===== src/rtl/alu_pkg.sv =====
// Shared definitions for the registered execute-stage ALU.
// Command encodings, FSM states and flag bit positions.
package alu_pkg;

    localparam logic [3:0] CMD_MOV = 4'b0001;
    localparam logic [3:0] CMD_ADD = 4'b0010;
    localparam logic [3:0] CMD_ADC = 4'b0011;
    localparam logic [3:0] CMD_SUB = 4'b0100;
    localparam logic [3:0] CMD_SBC = 4'b0101;
    localparam logic [3:0] CMD_AND = 4'b0110;
    localparam logic [3:0] CMD_ORR = 4'b0111;
    localparam logic [3:0] CMD_EOR = 4'b1000;
    localparam logic [3:0] CMD_MVN = 4'b1001;
    localparam logic [3:0] CMD_MUL = 4'b1010;

    typedef enum logic {
        ST_IDLE     = 1'b0,
        ST_MUL_BUSY = 1'b1
    } state_e;

    localparam int FLAG_V = 0;
    localparam int FLAG_C = 1;
    localparam int FLAG_Z = 2;
    localparam int FLAG_N = 3;

endpackage


===== src/rtl/alu_mul_iter.sv =====
// Iterative shift-add multiplier, one multiplier bit per step.
// prod_o already includes the current step's partial product.
module alu_mul_iter
    import alu_pkg::*;
#(
    parameter int WIDTH = 32
) (
    input  logic             clk,
    input  logic             rst,
    input  logic             start_i,
    input  logic             step_i,
    input  logic [WIDTH-1:0] a_i,
    input  logic [WIDTH-1:0] b_i,
    output logic             last_o,
    output logic [WIDTH-1:0] prod_o
);

    localparam int CNT_W = $clog2(WIDTH);

    logic [WIDTH-1:0] mcand_q, mcand_d;
    logic [WIDTH-1:0] mplier_q, mplier_d;
    logic [WIDTH-1:0] acc_q, acc_d;
    logic [CNT_W-1:0] cnt_q, cnt_d;
    logic [WIDTH-1:0] acc_next;

    assign acc_next = acc_q + (mplier_q[0] ? mcand_q : '0);
    assign prod_o   = acc_next;
    assign last_o   = (cnt_q == CNT_W'(WIDTH - 1));

    // Load operands on start, otherwise advance one bit when stepped
    always_comb begin
        mcand_d  = mcand_q;
        mplier_d = mplier_q;
        acc_d    = acc_q;
        cnt_d    = cnt_q;
        if (start_i) begin
            mcand_d  = a_i;
            mplier_d = b_i;
            acc_d    = '0;
            cnt_d    = '0;
        end else if (step_i) begin
            mcand_d  = mcand_q << 1;
            mplier_d = mplier_q >> 1;
            acc_d    = acc_next;
            cnt_d    = cnt_q + 1'b1;
        end
    end

    // Datapath registers
    always_ff @(posedge clk or posedge rst) begin
        if (rst) begin
            mcand_q  <= '0;
            mplier_q <= '0;
            acc_q    <= '0;
            cnt_q    <= '0;
        end else begin
            mcand_q  <= mcand_d;
            mplier_q <= mplier_d;
            acc_q    <= acc_d;
            cnt_q    <= cnt_d;
        end
    end

endmodule


===== src/rtl/alu_seq_exec.sv =====
// Registered execute-stage ALU with valid/ready on both sides.
// Single-cycle ops load the output register directly; MUL iterates.
module alu_seq_exec
    import alu_pkg::*;
#(
    parameter int WIDTH  = 32,
    parameter int TAG_W  = 4,
    parameter int MUL_EN = 1
) (
    input  logic             clk,
    input  logic             rst,
    input  logic             in_valid,
    output logic             in_ready,
    input  logic [3:0]       exe_cmd,
    input  logic [WIDTH-1:0] val1,
    input  logic [WIDTH-1:0] val2,
    input  logic             c_in,
    input  logic [TAG_W-1:0] tag_in,
    output logic             out_valid,
    input  logic             out_ready,
    output logic [WIDTH-1:0] result,
    output logic             n_out,
    output logic             z_out,
    output logic             c_out,
    output logic             v_out,
    output logic             out_err,
    output logic [TAG_W-1:0] tag_out
);

    state_e state_q, state_d;

    logic             valid_q, valid_d;
    logic [WIDTH-1:0] res_q, res_d;
    logic [3:0]       flags_q, flags_d;
    logic             err_q, err_d;
    logic [TAG_W-1:0] tag_q, tag_d;
    logic [TAG_W-1:0] mtag_q, mtag_d;
    logic             mc_q, mc_d;

    logic             out_free;
    logic             accept;
    logic             is_mul;
    logic             single_load;
    logic             mul_load;
    logic             mul_step;
    logic             mul_last;
    logic [WIDTH-1:0] mul_prod;

    logic [WIDTH-1:0] alu_res;
    logic [WIDTH:0]   sum;
    logic             alu_c;
    logic             alu_v;
    logic             alu_err;

    assign out_free    = !valid_q || out_ready;
    assign accept      = in_valid && in_ready;
    assign is_mul      = (MUL_EN != 0) && (exe_cmd == CMD_MUL);
    assign single_load = accept && !is_mul;
    assign mul_load    = (state_q == ST_MUL_BUSY) && mul_last && out_free;
    assign mul_step    = (state_q == ST_MUL_BUSY) && (!mul_last || out_free);

    alu_mul_iter #(
        .WIDTH (WIDTH)
    ) u_mul (
        .clk     (clk),
        .rst     (rst),
        .start_i (accept && is_mul),
        .step_i  (mul_step),
        .a_i     (val1),
        .b_i     (val2),
        .last_o  (mul_last),
        .prod_o  (mul_prod)
    );

    // Single-cycle op result and carry/overflow; unknown codes flag an error
    always_comb begin
        alu_res = '0;
        sum     = '0;
        alu_c   = c_in;
        alu_v   = 1'b0;
        alu_err = 1'b0;
        unique case (exe_cmd)
            CMD_MOV: alu_res = val2;
            CMD_MVN: alu_res = ~val2;
            CMD_AND: alu_res = val1 & val2;
            CMD_ORR: alu_res = val1 | val2;
            CMD_EOR: alu_res = val1 ^ val2;
            CMD_ADD, CMD_ADC: begin
                sum = {1'b0, val1} + {1'b0, val2}
                    + {{WIDTH{1'b0}}, (exe_cmd == CMD_ADC) && c_in};
                alu_res = sum[WIDTH-1:0];
                alu_c   = sum[WIDTH];
                alu_v   = (val1[WIDTH-1] == val2[WIDTH-1])
                       && (alu_res[WIDTH-1] != val1[WIDTH-1]);
            end
            CMD_SUB, CMD_SBC: begin
                sum = {1'b0, val1} - {1'b0, val2}
                    - {{WIDTH{1'b0}}, (exe_cmd == CMD_SBC) && !c_in};
                alu_res = sum[WIDTH-1:0];
                alu_c   = !sum[WIDTH];
                alu_v   = (val1[WIDTH-1] != val2[WIDTH-1])
                       && (alu_res[WIDTH-1] != val1[WIDTH-1]);
            end
            default: begin
                alu_res = '0;
                alu_err = 1'b1;
            end
        endcase
    end

    // FSM state register
    always_ff @(posedge clk or posedge rst) begin
        if (rst) begin
            state_q <= ST_IDLE;
        end else begin
            state_q <= state_d;
        end
    end

    // FSM next state: MUL runs until its final step writes the output
    always_comb begin
        state_d = state_q;
        unique case (state_q)
            ST_IDLE:     if (accept && is_mul) state_d = ST_MUL_BUSY;
            ST_MUL_BUSY: if (mul_load) state_d = ST_IDLE;
            default:     state_d = ST_IDLE;
        endcase
    end

    // FSM output: accept only when idle and the output slot can be reused
    always_comb begin
        in_ready = 1'b0;
        if (!rst && state_q == ST_IDLE && out_free) begin
            in_ready = 1'b1;
        end
    end

    // Output register and MUL side-band next state
    always_comb begin
        valid_d = valid_q;
        res_d   = res_q;
        flags_d = flags_q;
        err_d   = err_q;
        tag_d   = tag_q;
        mtag_d  = mtag_q;
        mc_d    = mc_q;
        if (accept && is_mul) begin
            mtag_d = tag_in;
            mc_d   = c_in;
        end
        if (single_load) begin
            valid_d         = 1'b1;
            res_d           = alu_res;
            err_d           = alu_err;
            tag_d           = tag_in;
            flags_d[FLAG_N] = alu_res[WIDTH-1];
            flags_d[FLAG_Z] = (alu_res == '0);
            flags_d[FLAG_C] = alu_c;
            flags_d[FLAG_V] = alu_v;
        end else if (mul_load) begin
            valid_d         = 1'b1;
            res_d           = mul_prod;
            err_d           = 1'b0;
            tag_d           = mtag_q;
            flags_d[FLAG_N] = mul_prod[WIDTH-1];
            flags_d[FLAG_Z] = (mul_prod == '0);
            flags_d[FLAG_C] = mc_q;
            flags_d[FLAG_V] = 1'b0;
        end else if (out_ready) begin
            valid_d = 1'b0;
        end
    end

    // Output and side-band registers
    always_ff @(posedge clk or posedge rst) begin
        if (rst) begin
            valid_q <= 1'b0;
            res_q   <= '0;
            flags_q <= '0;
            err_q   <= 1'b0;
            tag_q   <= '0;
            mtag_q  <= '0;
            mc_q    <= 1'b0;
        end else begin
            valid_q <= valid_d;
            res_q   <= res_d;
            flags_q <= flags_d;
            err_q   <= err_d;
            tag_q   <= tag_d;
            mtag_q  <= mtag_d;
            mc_q    <= mc_d;
        end
    end

    assign out_valid = valid_q;
    assign result    = res_q;
    assign n_out     = flags_q[FLAG_N];
    assign z_out     = flags_q[FLAG_Z];
    assign c_out     = flags_q[FLAG_C];
    assign v_out     = flags_q[FLAG_V];
    assign out_err   = err_q;
    assign tag_out   = tag_q;

endmodule


===== config.mk =====
export PLATFORM = asap7
export DESIGN_NAME = alu_seq_exec
export DESIGN_NICKNAME = d
export VERILOG_FILES = /design/src/rtl/alu_pkg.sv /design/src/rtl/alu_mul_iter.sv /design/src/rtl/alu_seq_exec.sv
export SDC_FILE = /design/constraint.sdc
export NUM_CORES = 1
export LEC_CHECK = 0
export BUFFER_PORTS_ARGS = -buffer_cell BUFx2_ASAP7_75t_R
export CELL_PAD_IN_SITES_DETAIL_PLACEMENT = 0
export CELL_PAD_IN_SITES_GLOBAL_PLACEMENT = 1
export CORE_UTILIZATION = 35
export CORNER = BC
export CTS_BUF_LIST = BUFx4_ASAP7_75t_R
export CTS_CLUSTER_SIZE = 16
export DETAILED_ROUTE_END_ITERATION = 10
export PLACE_DENSITY_LB_ADDON = 0.05
export SETUP_SLACK_MARGIN = 2.0
export SLEW_MARGIN = 20
export SYNTH_ARGS = -nofsm -noshare
export SYNTH_HDL_FRONTEND = slang
export SYNTH_HIERARCHICAL = 1
export SYNTH_MINIMUM_KEEP_SIZE = 0
export SYNTH_SLANG_ARGS = --single-unit
export TNS_END_PERCENT = 10

===== constraint.sdc =====
# times in ps, capacitances in fF
create_clock -name clk -period 560 [get_ports clk]
set_clock_uncertainty 5 [all_clocks]
set_input_delay 112 -clock clk [delete_from_list [all_inputs] [get_ports clk]]
set_output_delay 112 -clock clk [all_outputs]
set_load 1 [all_outputs]

==> impl_results.rst, run 1 <==
.. list-table::
   :header-rows: 1

   * - Metric
     - Value
   * - Outcome
     - complete, no violations
   * - Worst Path Arrival
     - 557 ps
   * - Layout-stage area growth over the synthesis result
     - 4.078%
   * - Final routed wirelength across all metal layers
     - 9.695 mm
   * - Max-slew headroom at the worst pin
     - 44.86%
   * - Vias per cell
     - 8.698
   * - Share of the cycle needed by the critical path after routing
     - 91.98%
   * - Series of cell instances along the critical path
     - BUFx6f, BUFx3, AO21x1, AO31x2, AO22x1, AOI21x1, OA221x2, OA21x2, XNOR2x2, OR4x1, OR5x1, OR4x1, AO21x1, AO32x1, AOI21x1
   * - Leakage power figure
     - 0.1848 uW
   * - Final critical delay including setup and external delays
     - 515.1 ps
   * - Fraction of final layout cells with drive strength greater than 1
     - 37.68%
   * - Startpoint type of the worst setup path
     - flop
   * - Area inside the core boundary
     - 825.3 sq um
   * - HP Class
     - reg -> reg
   * - Multi-input gate area
     - 209.5 sq um
   * - Ratio of total power to cell area
     - 15550 mW/mm^2
   * - Crit. End Element
     - flop
   * - Number of detailed-routing iterations run before antenna repair
     - 6
   * - Largest stage delay on the critical path
     - 62 ps
   * - Worst hold path depth
     - 2
   * - Count of boundary I/O pins
     - 120
   * - Register bit total from synthesis
     - 148
   * - Residual overflow from global routing
     - 0
   * - Post-CTS Setup Inserts
     - 0
   * - Total of max-cap violations
     - 0
   * - Type of the worst setup path
     - reg -> reg
   * - Number of DRC markers after the initial detailed-route iteration
     - 577
   * - Worst path required time
     - 602 ps
   * - Setup slack of the most critical reg-to-reg path
     - 45 ps
   * - Launch point of the worst reg-to-reg path
     - u_mul/mplier_q[0]
   * - Mean instance size in the synthesized netlist
     - 0.1205 sq um
   * - Depth of the most critical reg-to-reg path
     - 15
   * - Total Die Area
     - 954.1 sq um
   * - Fill cell instance count of the final layout
     - 4266
   * - Most instantiated flip-flop cell in the synthesis netlist
     - DFFASRHQNx1_ASAP7_75t_R
   * - GRT Total Usage
     - 11.76%
   * - Final Max Slew Viols
     - 0
   * - DRT antenna net count
     - 0
   * - Global placement routability congestion
     - 0.6037
   * - Share of the core filled with cells in the final layout
     - 36.83%
   * - Setup-violating endpoint count in the final report
     - 0
   * - Diodes inserted
     - 0
   * - Number of global-route vias before repair
     - 20.89k
   * - Worst r2r dst
     - flags_q[2]
   * - Pin count of the biggest net entering global routing
     - 74
   * - Skew-Pair Late Insertion Delay
     - 64 ps
   * - Slowest stage cell on the critical path
     - DFFASRHQNx1_ASAP7_75t_R
   * - Synthesized instance count
     - 2424
   * - Synthesized cell area
     - 292.1 sq um
   * - Number of different library cells in the post-synthesis netlist
     - 60
   * - Average wire length per cell after detail routing
     - 3.449 microns
   * - Hold path startpoint
     - mtag_q[3]
   * - Storage cell area
     - 56.10 sq um
   * - Die Width
     - 30.89 microns
   * - Sequential fraction of the synthesis area
     - 19.21%
   * - RSZ-0062 raised after global routing
     - false
   * - Final-report hold violation count
     - 0
   * - Global-route wire length before repair
     - 13.72 mm
   * - Number of nets in the final layout
     - 2613
   * - Clock sink count
     - 148
   * - Peak Freq
     - 1941 MHz
   * - Clock slew seen by the registers of the worst setup and hold paths
     - 22 ps
   * - Highest fanout seen on the critical path
     - 56
   * - Depth of the CTS H-tree
     - 4
   * - I/O Buffers
     - 119
   * - Core Rows
     - 106
   * - Initial Utilization
     - 35.39%
   * - TritonCTS clock tree
     - built
   * - Die Y-Extent
     - 30.89 microns
   * - Number of buffers added by the clock tree synthesis step
     - 17
   * - DRC violations left
     - 0
   * - Hold buffer count at cts
     - 0
   * - Total Neg Setup Slack
     - 0 ps
   * - Async set or reset register ratio after synthesis
     - 100.0%
   * - Synth Warn #
     - 33
   * - DR vias
     - 24.45k
   * - Largest buffer count on any clock path
     - 2
   * - Worst vdd ir
     - 0.004497 V
   * - End of the worst hold path
     - mtag_q[3]
   * - Number of gates resized after CTS
     - 0
   * - CTS root buf
     - BUFx4_ASAP7_75t_R
   * - Post-DP HPWL
     - 7.436 mm
   * - Tightest Pin Transition
     - 176.5 ps
routing by layer:
layer,vias to the layer above,global-route usage (%),wire [microns]
M2,14420,28.61,4103
M5,0,0.9621,71
M6,0,0,0
M7,-,0,0
M1,8723,-,-
M3,1220,24.96,4889
M4,82,2.189,631
cells by family after synthesis:
| logic type | count (synthesis) | share of synthesized area (%) |
|---|---|---|
| flip-flops | 148 | 19.21 |
| XOR/XNOR | 208 | 11.45 |
| AO/OA/AOI/OAI | 805 | 32.48 |
| buffers and inverters | 419 | 9.075 |
| AND/OR/NAND/NOR | 784 | 25.06 |
| adder cells (fa/ha/maj) | 58 | 2.706 |
| other | 2 | 0.02995 |
where the power goes:
part           leakage (uW)  switching (uW)  internal (uW)  total (uW)
Clock               0.00224             176           89.3         265
Sequential           0.0178             256            670         926
Combinational         0.165            1760           1770        3540
state kept, by name (all words and copies together) (netlist names):
name,count
u_mul/mcand_q,32
out_err,1
tag_out,4
flags_q,3
out_valid,1
mc_q,1
state_q,1
u_mul/cnt_q,5
mtag_q,4
result,32
u_mul/acc_q,32
u_mul/mplier_q,32
per-stage QoR:
step	setup slack (ps)	area, sq um	total power, uW	std cells	hold WS [ps]
2_1_floorplan	3.381	298.8	4015	2570	39.57
3_5_place_dp	25.20	301.0	4464	2779	44.71
5_1_grt	38.85	304.0	4890	2811	46.63
6_report	44.91	304.0	4728	2811	45.17
3_3_place_gp	26.68	301.0	4457	2779	44.28
4_1_cts	60.90	304.0	4733	2811	45.18
cells in the final DEF (no fill, tap or decap), types with 24 or more instances in the layout:
cell type,synthesis,layout
OA21x2_ASAP7_75t_R,80,80
AO221x1_ASAP7_75t_R,46,46
MAJx2_ASAP7_75t_R,54,54
OAI21x1_ASAP7_75t_R,67,67
XNOR2x2_ASAP7_75t_R,142,142
XOR2x2_ASAP7_75t_R,61,61
OR4x1_ASAP7_75t_R,40,40
AND4x1_ASAP7_75t_R,33,33
AO32x1_ASAP7_75t_R,55,55
DFFASRHQNx1_ASAP7_75t_R,148,148
OA211x2_ASAP7_75t_R,131,131
OR2x2_ASAP7_75t_R,79,79
BUFx2_ASAP7_75t_R,177,119
AO22x1_ASAP7_75t_R,30,30
AO21x1_ASAP7_75t_R,242,241
AOI211x1_ASAP7_75t_R,24,24
BUFx3_ASAP7_75t_R,11,27
NAND2x1_ASAP7_75t_R,172,171
INVx1_ASAP7_75t_R,209,204
AND2x2_ASAP7_75t_R,145,145
OR3x1_ASAP7_75t_R,61,61
NOR2x1_ASAP7_75t_R,87,87
AND3x1_ASAP7_75t_R,93,93
TIEHIx1_ASAP7_75t_R,2,148
AOI21x1_ASAP7_75t_R,46,46
cells in the mapped netlist, drive strengths merged, types with 10 or more instances:
master	count	share of area [%]
AND2	146	4.4
AND3	94	2.8
AND4	34	1.2
AND5	19	0.76
AO21	244	7.3
AO211	10	0.80
AO22	32	1.4
AO221	47	2.4
AO31	11	0.88
AO32	55	2.2
AOI21	46	1.8
AOI211	24	1.4
AOI221	11	0.77
BUF	209	5.9
DFFASRHQN	148	19
INV	210	3.1
MAJ	54	2.4
NAND2	172	5.2
NAND3	14	0.81
NOR2	89	2.7
NOR3	13	0.71
OA21	80	2.8
OA211	131	5.2
OA22	10	0.50
OAI21	67	2.7
OR2	83	2.5
OR3	63	1.9
OR4	42	1.5
OR5	15	0.60
XNOR2	146	8.0
XOR2	62	3.4
worst max-delay path, delay by kind of cell (launching register included):
kind	cells	cell delay (ps)
AOI/OAI and AO/OA	9	184
and+or+nand+nor	3	95
buffers and inverters	2	73
DFF	1	62
xor gates and xnor gates	1	32
how the worst max path moves through the flow:
stage,startpoint,end,slack [ps],cells after the start
2_1_floorplan,u_mul/mplier_q[0],flags_q[2],3,23
3_3_place_gp,exe_cmd[3],flags_q[2],27,19
3_5_place_dp,exe_cmd[3],flags_q[2],25,17
4_1_cts,u_mul/mplier_q[0],flags_q[2],61,15
5_1_grt,u_mul/mplier_q[0],flags_q[2],39,15
6_report,u_mul/mplier_q[0],flags_q[2],45,15
area by class of cell:
type / instances / area share (%)
Sequential cell: 148 / 18.46
Clock buffer: 17 / 0.5707
Tap cell: 266 / 2.552
Timing Repair Buffer: 152 / 3.918
Clock inverter: 15 / 0.4221
Tie cell: 148 / 2.129
Multi-Input combinational cell: 1855 / 68.90
Inverter: 210 / 3.050
No activity file was read; power rests on OpenSTA's default activity.
==> run 2: changes to the inputs <==
--- a/config.mk
+++ b/config.mk
@@ -13,6 +13,7 @@
 export CTS_BUF_LIST = BUFx4_ASAP7_75t_R
 export CTS_CLUSTER_SIZE = 16
 export DETAILED_ROUTE_END_ITERATION = 10
+export MAX_ROUTING_LAYER = M5
 export PLACE_DENSITY_LB_ADDON = 0.05
 export SETUP_SLACK_MARGIN = 2.0
 export SLEW_MARGIN = 20
==> run 2 against run 1 <==
Critical path depth stayed put. Worst hold slack better by 0.17 ps. Register-to-register slack worse by 39 ps. Via count hardly changed. Sequential power hardly changed. Worst setup slack worse by 39 ps. Largest cell class unchanged. Final cell count is 0.11% lower. Utilization is 0.058 points higher. Combinational power hardly changed. Sequential cell count stayed put. First-iteration DRC count is 24% higher. Power is 0.52% higher. Highest routed layer unchanged.
==> impl_results.rst, run 2 (same netlist as run 1, synthesis figures left out) <==
.. list-table::
   :header-rows: 1

   * - Metric
     - Value
   * - Layer with the highest usage after global routing
     - M2 (unchanged)
   * - DR vias
     - 24.46k (was 24.45k)
   * - Fill cell instance count of the final layout
     - 4333 (was 4266)
   * - Global-route wire length before repair
     - 13.83 mm (was 13.72 mm)
   * - Setup crit start
     - u_mul/mplier_q[0] (unchanged)
   * - Leakage power figure
     - 0.1849 uW (was 0.1848 uW)
   * - Worst path required time
     - 601 ps (was 602 ps)
   * - Outcome
     - complete, no violations (unchanged)
   * - Clock sink count
     - 148 (unchanged)
   * - Most frequent standard cell in the layout excluding fill and tap cells
     - AO21x1_ASAP7_75t_R (unchanged)
   * - Die Y-Extent
     - 30.89 microns (unchanged)
   * - Startpoint type of the worst setup path
     - flop (unchanged)
   * - Largest buffer count on any clock path
     - 2 (unchanged)
   * - Storage cell area
     - 56.10 sq um (unchanged)
   * - Depth of the CTS H-tree
     - 4 (unchanged)
   * - Setup WS post-layout
     - 6.387 ps (was 44.91 ps)
   * - Final routed wirelength across all metal layers
     - 9.702 mm (was 9.695 mm)
   * - Post-CTS Setup Inserts
     - 0 (unchanged)
   * - Worst vdd ir
     - 0.004918 V (was 0.004497 V)
   * - I/O Buffers
     - 119 (unchanged)
   * - Max-slew headroom at the worst pin
     - 24.00% (was 44.86%)
   * - Number of buffers added by the clock tree synthesis step
     - 17 (unchanged)
   * - Total Die Area
     - 954.1 sq um (unchanged)
   * - RSZ-0062 raised after global routing
     - false (unchanged)
   * - Core Rows
     - 106 (unchanged)
   * - Clock slew seen by the registers of the worst setup and hold paths
     - 21 ps (was 22 ps)
   * - Peak Freq
     - 1806 MHz (was 1941 MHz)
   * - Die Width
     - 30.89 microns (unchanged)
   * - Average wire length per cell after detail routing
     - 3.455 microns (was 3.449 microns)
   * - Area inside the core boundary
     - 825.3 sq um (unchanged)
   * - Initial Utilization
     - 35.39% (unchanged)
   * - Vias per cell
     - 8.712 (was 8.698)
   * - Global-route M4 utilization
     - 2.105% (was 2.189%)
   * - Pin count of the biggest net entering global routing
     - 105 (was 74)
   * - Hold path startpoint
     - mtag_q[2] (was mtag_q[3])
   * - Residual overflow from global routing
     - 0 (unchanged)
   * - GRT Total Usage
     - 15.44% (was 11.76%)
   * - Number of global-route vias before repair
     - 20.77k (was 20.89k)
   * - Layout-stage area growth over the synthesis result
     - 4.243% (was 4.078%)
   * - Count of boundary I/O pins
     - 120 (unchanged)
   * - Type of the worst setup path
     - reg -> reg (unchanged)
   * - Total Neg Setup Slack
     - 0 ps (unchanged)
   * - Final-report hold violation count
     - 0 (unchanged)
   * - Fraction of final layout cells with drive strength greater than 1
     - 37.61% (was 37.68%)
   * - Global placement routability congestion
     - 0.6731 (was 0.6037)
   * - Tightest Pin Transition
     - 243.2 ps (was 176.5 ps)
   * - Setup-violating endpoint count in the final report
     - 0 (unchanged)
   * - Highest fanout seen on the critical path
     - 104 (was 56)
   * - M2 routing resource usage after global routing
     - 29.11% (was 28.61%)
   * - Final Max Slew Viols
     - 0 (unchanged)
   * - Number of nets in the final layout
     - 2610 (was 2613)
   * - Skew-Pair Late Insertion Delay
     - 64 ps (about the same)
   * - Number of gates resized after CTS
     - 0 (unchanged)
   * - Launch point of the worst reg-to-reg path
     - u_mul/mplier_q[0] (unchanged)
   * - Diodes inserted
     - 0 (unchanged)
   * - Post-DP HPWL
     - 7.451 mm (was 7.436 mm)
   * - Hold buffer count at cts
     - 0 (unchanged)
   * - Multi-input gate area
     - 209.5 sq um (unchanged)
   * - HP Class
     - reg -> reg (unchanged)
   * - Ratio of total power to cell area
     - 15610 mW/mm^2 (was 15550 mW/mm^2)
   * - CTS root buf
     - BUFx4_ASAP7_75t_R (unchanged)
   * - DRT antenna net count
     - 0 (unchanged)
   * - DRC violations left
     - 0 (unchanged)
   * - Highest-count cells in the layout ignoring fill and taps
     - AO21x1_ASAP7_75t_R (241), INVx1_ASAP7_75t_R (204), NAND2x1_ASAP7_75t_R (171) (unchanged)
   * - Final critical delay including setup and external delays
     - 553.6 ps (was 515.1 ps)
   * - Worst Path Arrival
     - 595 ps (was 557 ps)
   * - Total of max-cap violations
     - 0 (unchanged)
   * - GR Layer Usage M3
     - 24.85% (was 24.96%)
   * - Number of DRC markers after the initial detailed-route iteration
     - 718 (was 577)
   * - Post-Place Setup Slack
     - 20.57 ps (was 25.20 ps)
   * - Share of the cycle needed by the critical path after routing
     - 98.86% (was 91.98%)
   * - TritonCTS clock tree
     - built (unchanged)
   * - Number of detailed-routing iterations run before antenna repair
     - 6 (unchanged)
   * - Crit. End Element
     - flop (unchanged)
## run 2: cell count changes in the layout (fill, tap and decap cells not counted)
cell,delta
BUFx3_ASAP7_75t_R,-4
CKINVDCx5p33_ASAP7_75t_R,+2
INVx5_ASAP7_75t_R,-3
INVx2_ASAP7_75t_R,+1
BUFx24_ASAP7_75t_R,+1
## run 2: cell type report
class                      instances  area share, %
sequential                       148          18.43
inverter                         210          3.046
tap                              266          2.548
timing repair buffer             149          3.941
clock inverter                    15         0.5507
clock buffer                      17         0.5698
tie                              148          2.126
multi-input combinational       1855          68.79
## run 2: final timing paths
kind	slack, ps	cells after the start	endpoint
worst max register to register	6	15	flags_q[2]
worst max-delay path	6	15	flags_q[2]
worst min register to register	45	2	mtag_q[2]
max in group asynchronous	375	3	u_mul/mcand_q[31]
min in group asynchronous	66	3	state_q
worst min-delay path	45	2	mtag_q[2]
## run 2: critical path, stage by stage, from the launching register on
cell	delay, ps
DFFASRHQNx1_ASAP7_75t_R	53
BUFx24_ASAP7_75t_R	26
OR2x2_ASAP7_75t_R	36
OA22x2_ASAP7_75t_R	20
AO31x2_ASAP7_75t_R	21
AO21x1_ASAP7_75t_R	19
OA222x2_ASAP7_75t_R	40
OA21x2_ASAP7_75t_R	32
OA21x2_ASAP7_75t_R	22
XNOR2x2_ASAP7_75t_R	32
OR4x1_ASAP7_75t_R	28
OR5x1_ASAP7_75t_R	39
OR4x1_ASAP7_75t_R	30
AO21x1_ASAP7_75t_R	21
AO32x1_ASAP7_75t_R	27
AOI21x1_ASAP7_75t_R	10
## run 2: power breakdown
part / leakage [uW] / internal, uW / switching, uW
Sequential: 0.0178 / 670 / 257
Combinational: 0.165 / 1800 / 1770
Clock: 0.00222 / 88.9 / 174
Total: 0.185 / 2550 / 2200
## run 2: metrics by stage
stage / power (uW) / utilization [%] / hold slack (ps) / instance area (sq um) / instances
floorplan: 4015 / - / 39.57 / 298.8 / 2570
global placement: 4466 / 36.48 / 44.29 / 301.1 / 2776
detailed placement: 4473 / 36.48 / 44.50 / 301.1 / 2776
CTS: 4739 / 36.89 / 44.98 / 304.5 / 2808
global route: 4914 / 36.89 / 47.20 / 304.5 / 2808
finish: 4753 / 36.89 / 45.34 / 304.5 / 2808
## run 2: layer usage
metal | wire length, microns | vias to the layer above | share of wire (%)
M4 | 586 | 105 | 6.0
M2 | 4127 | 14380 | 43
M3 | 4880 | 1262 | 50
M7 | 0 | - | 0
M5 | 107 | 0 | 1.1
M6 | 0 | 0 | 0
M1 | - | 8714 | -
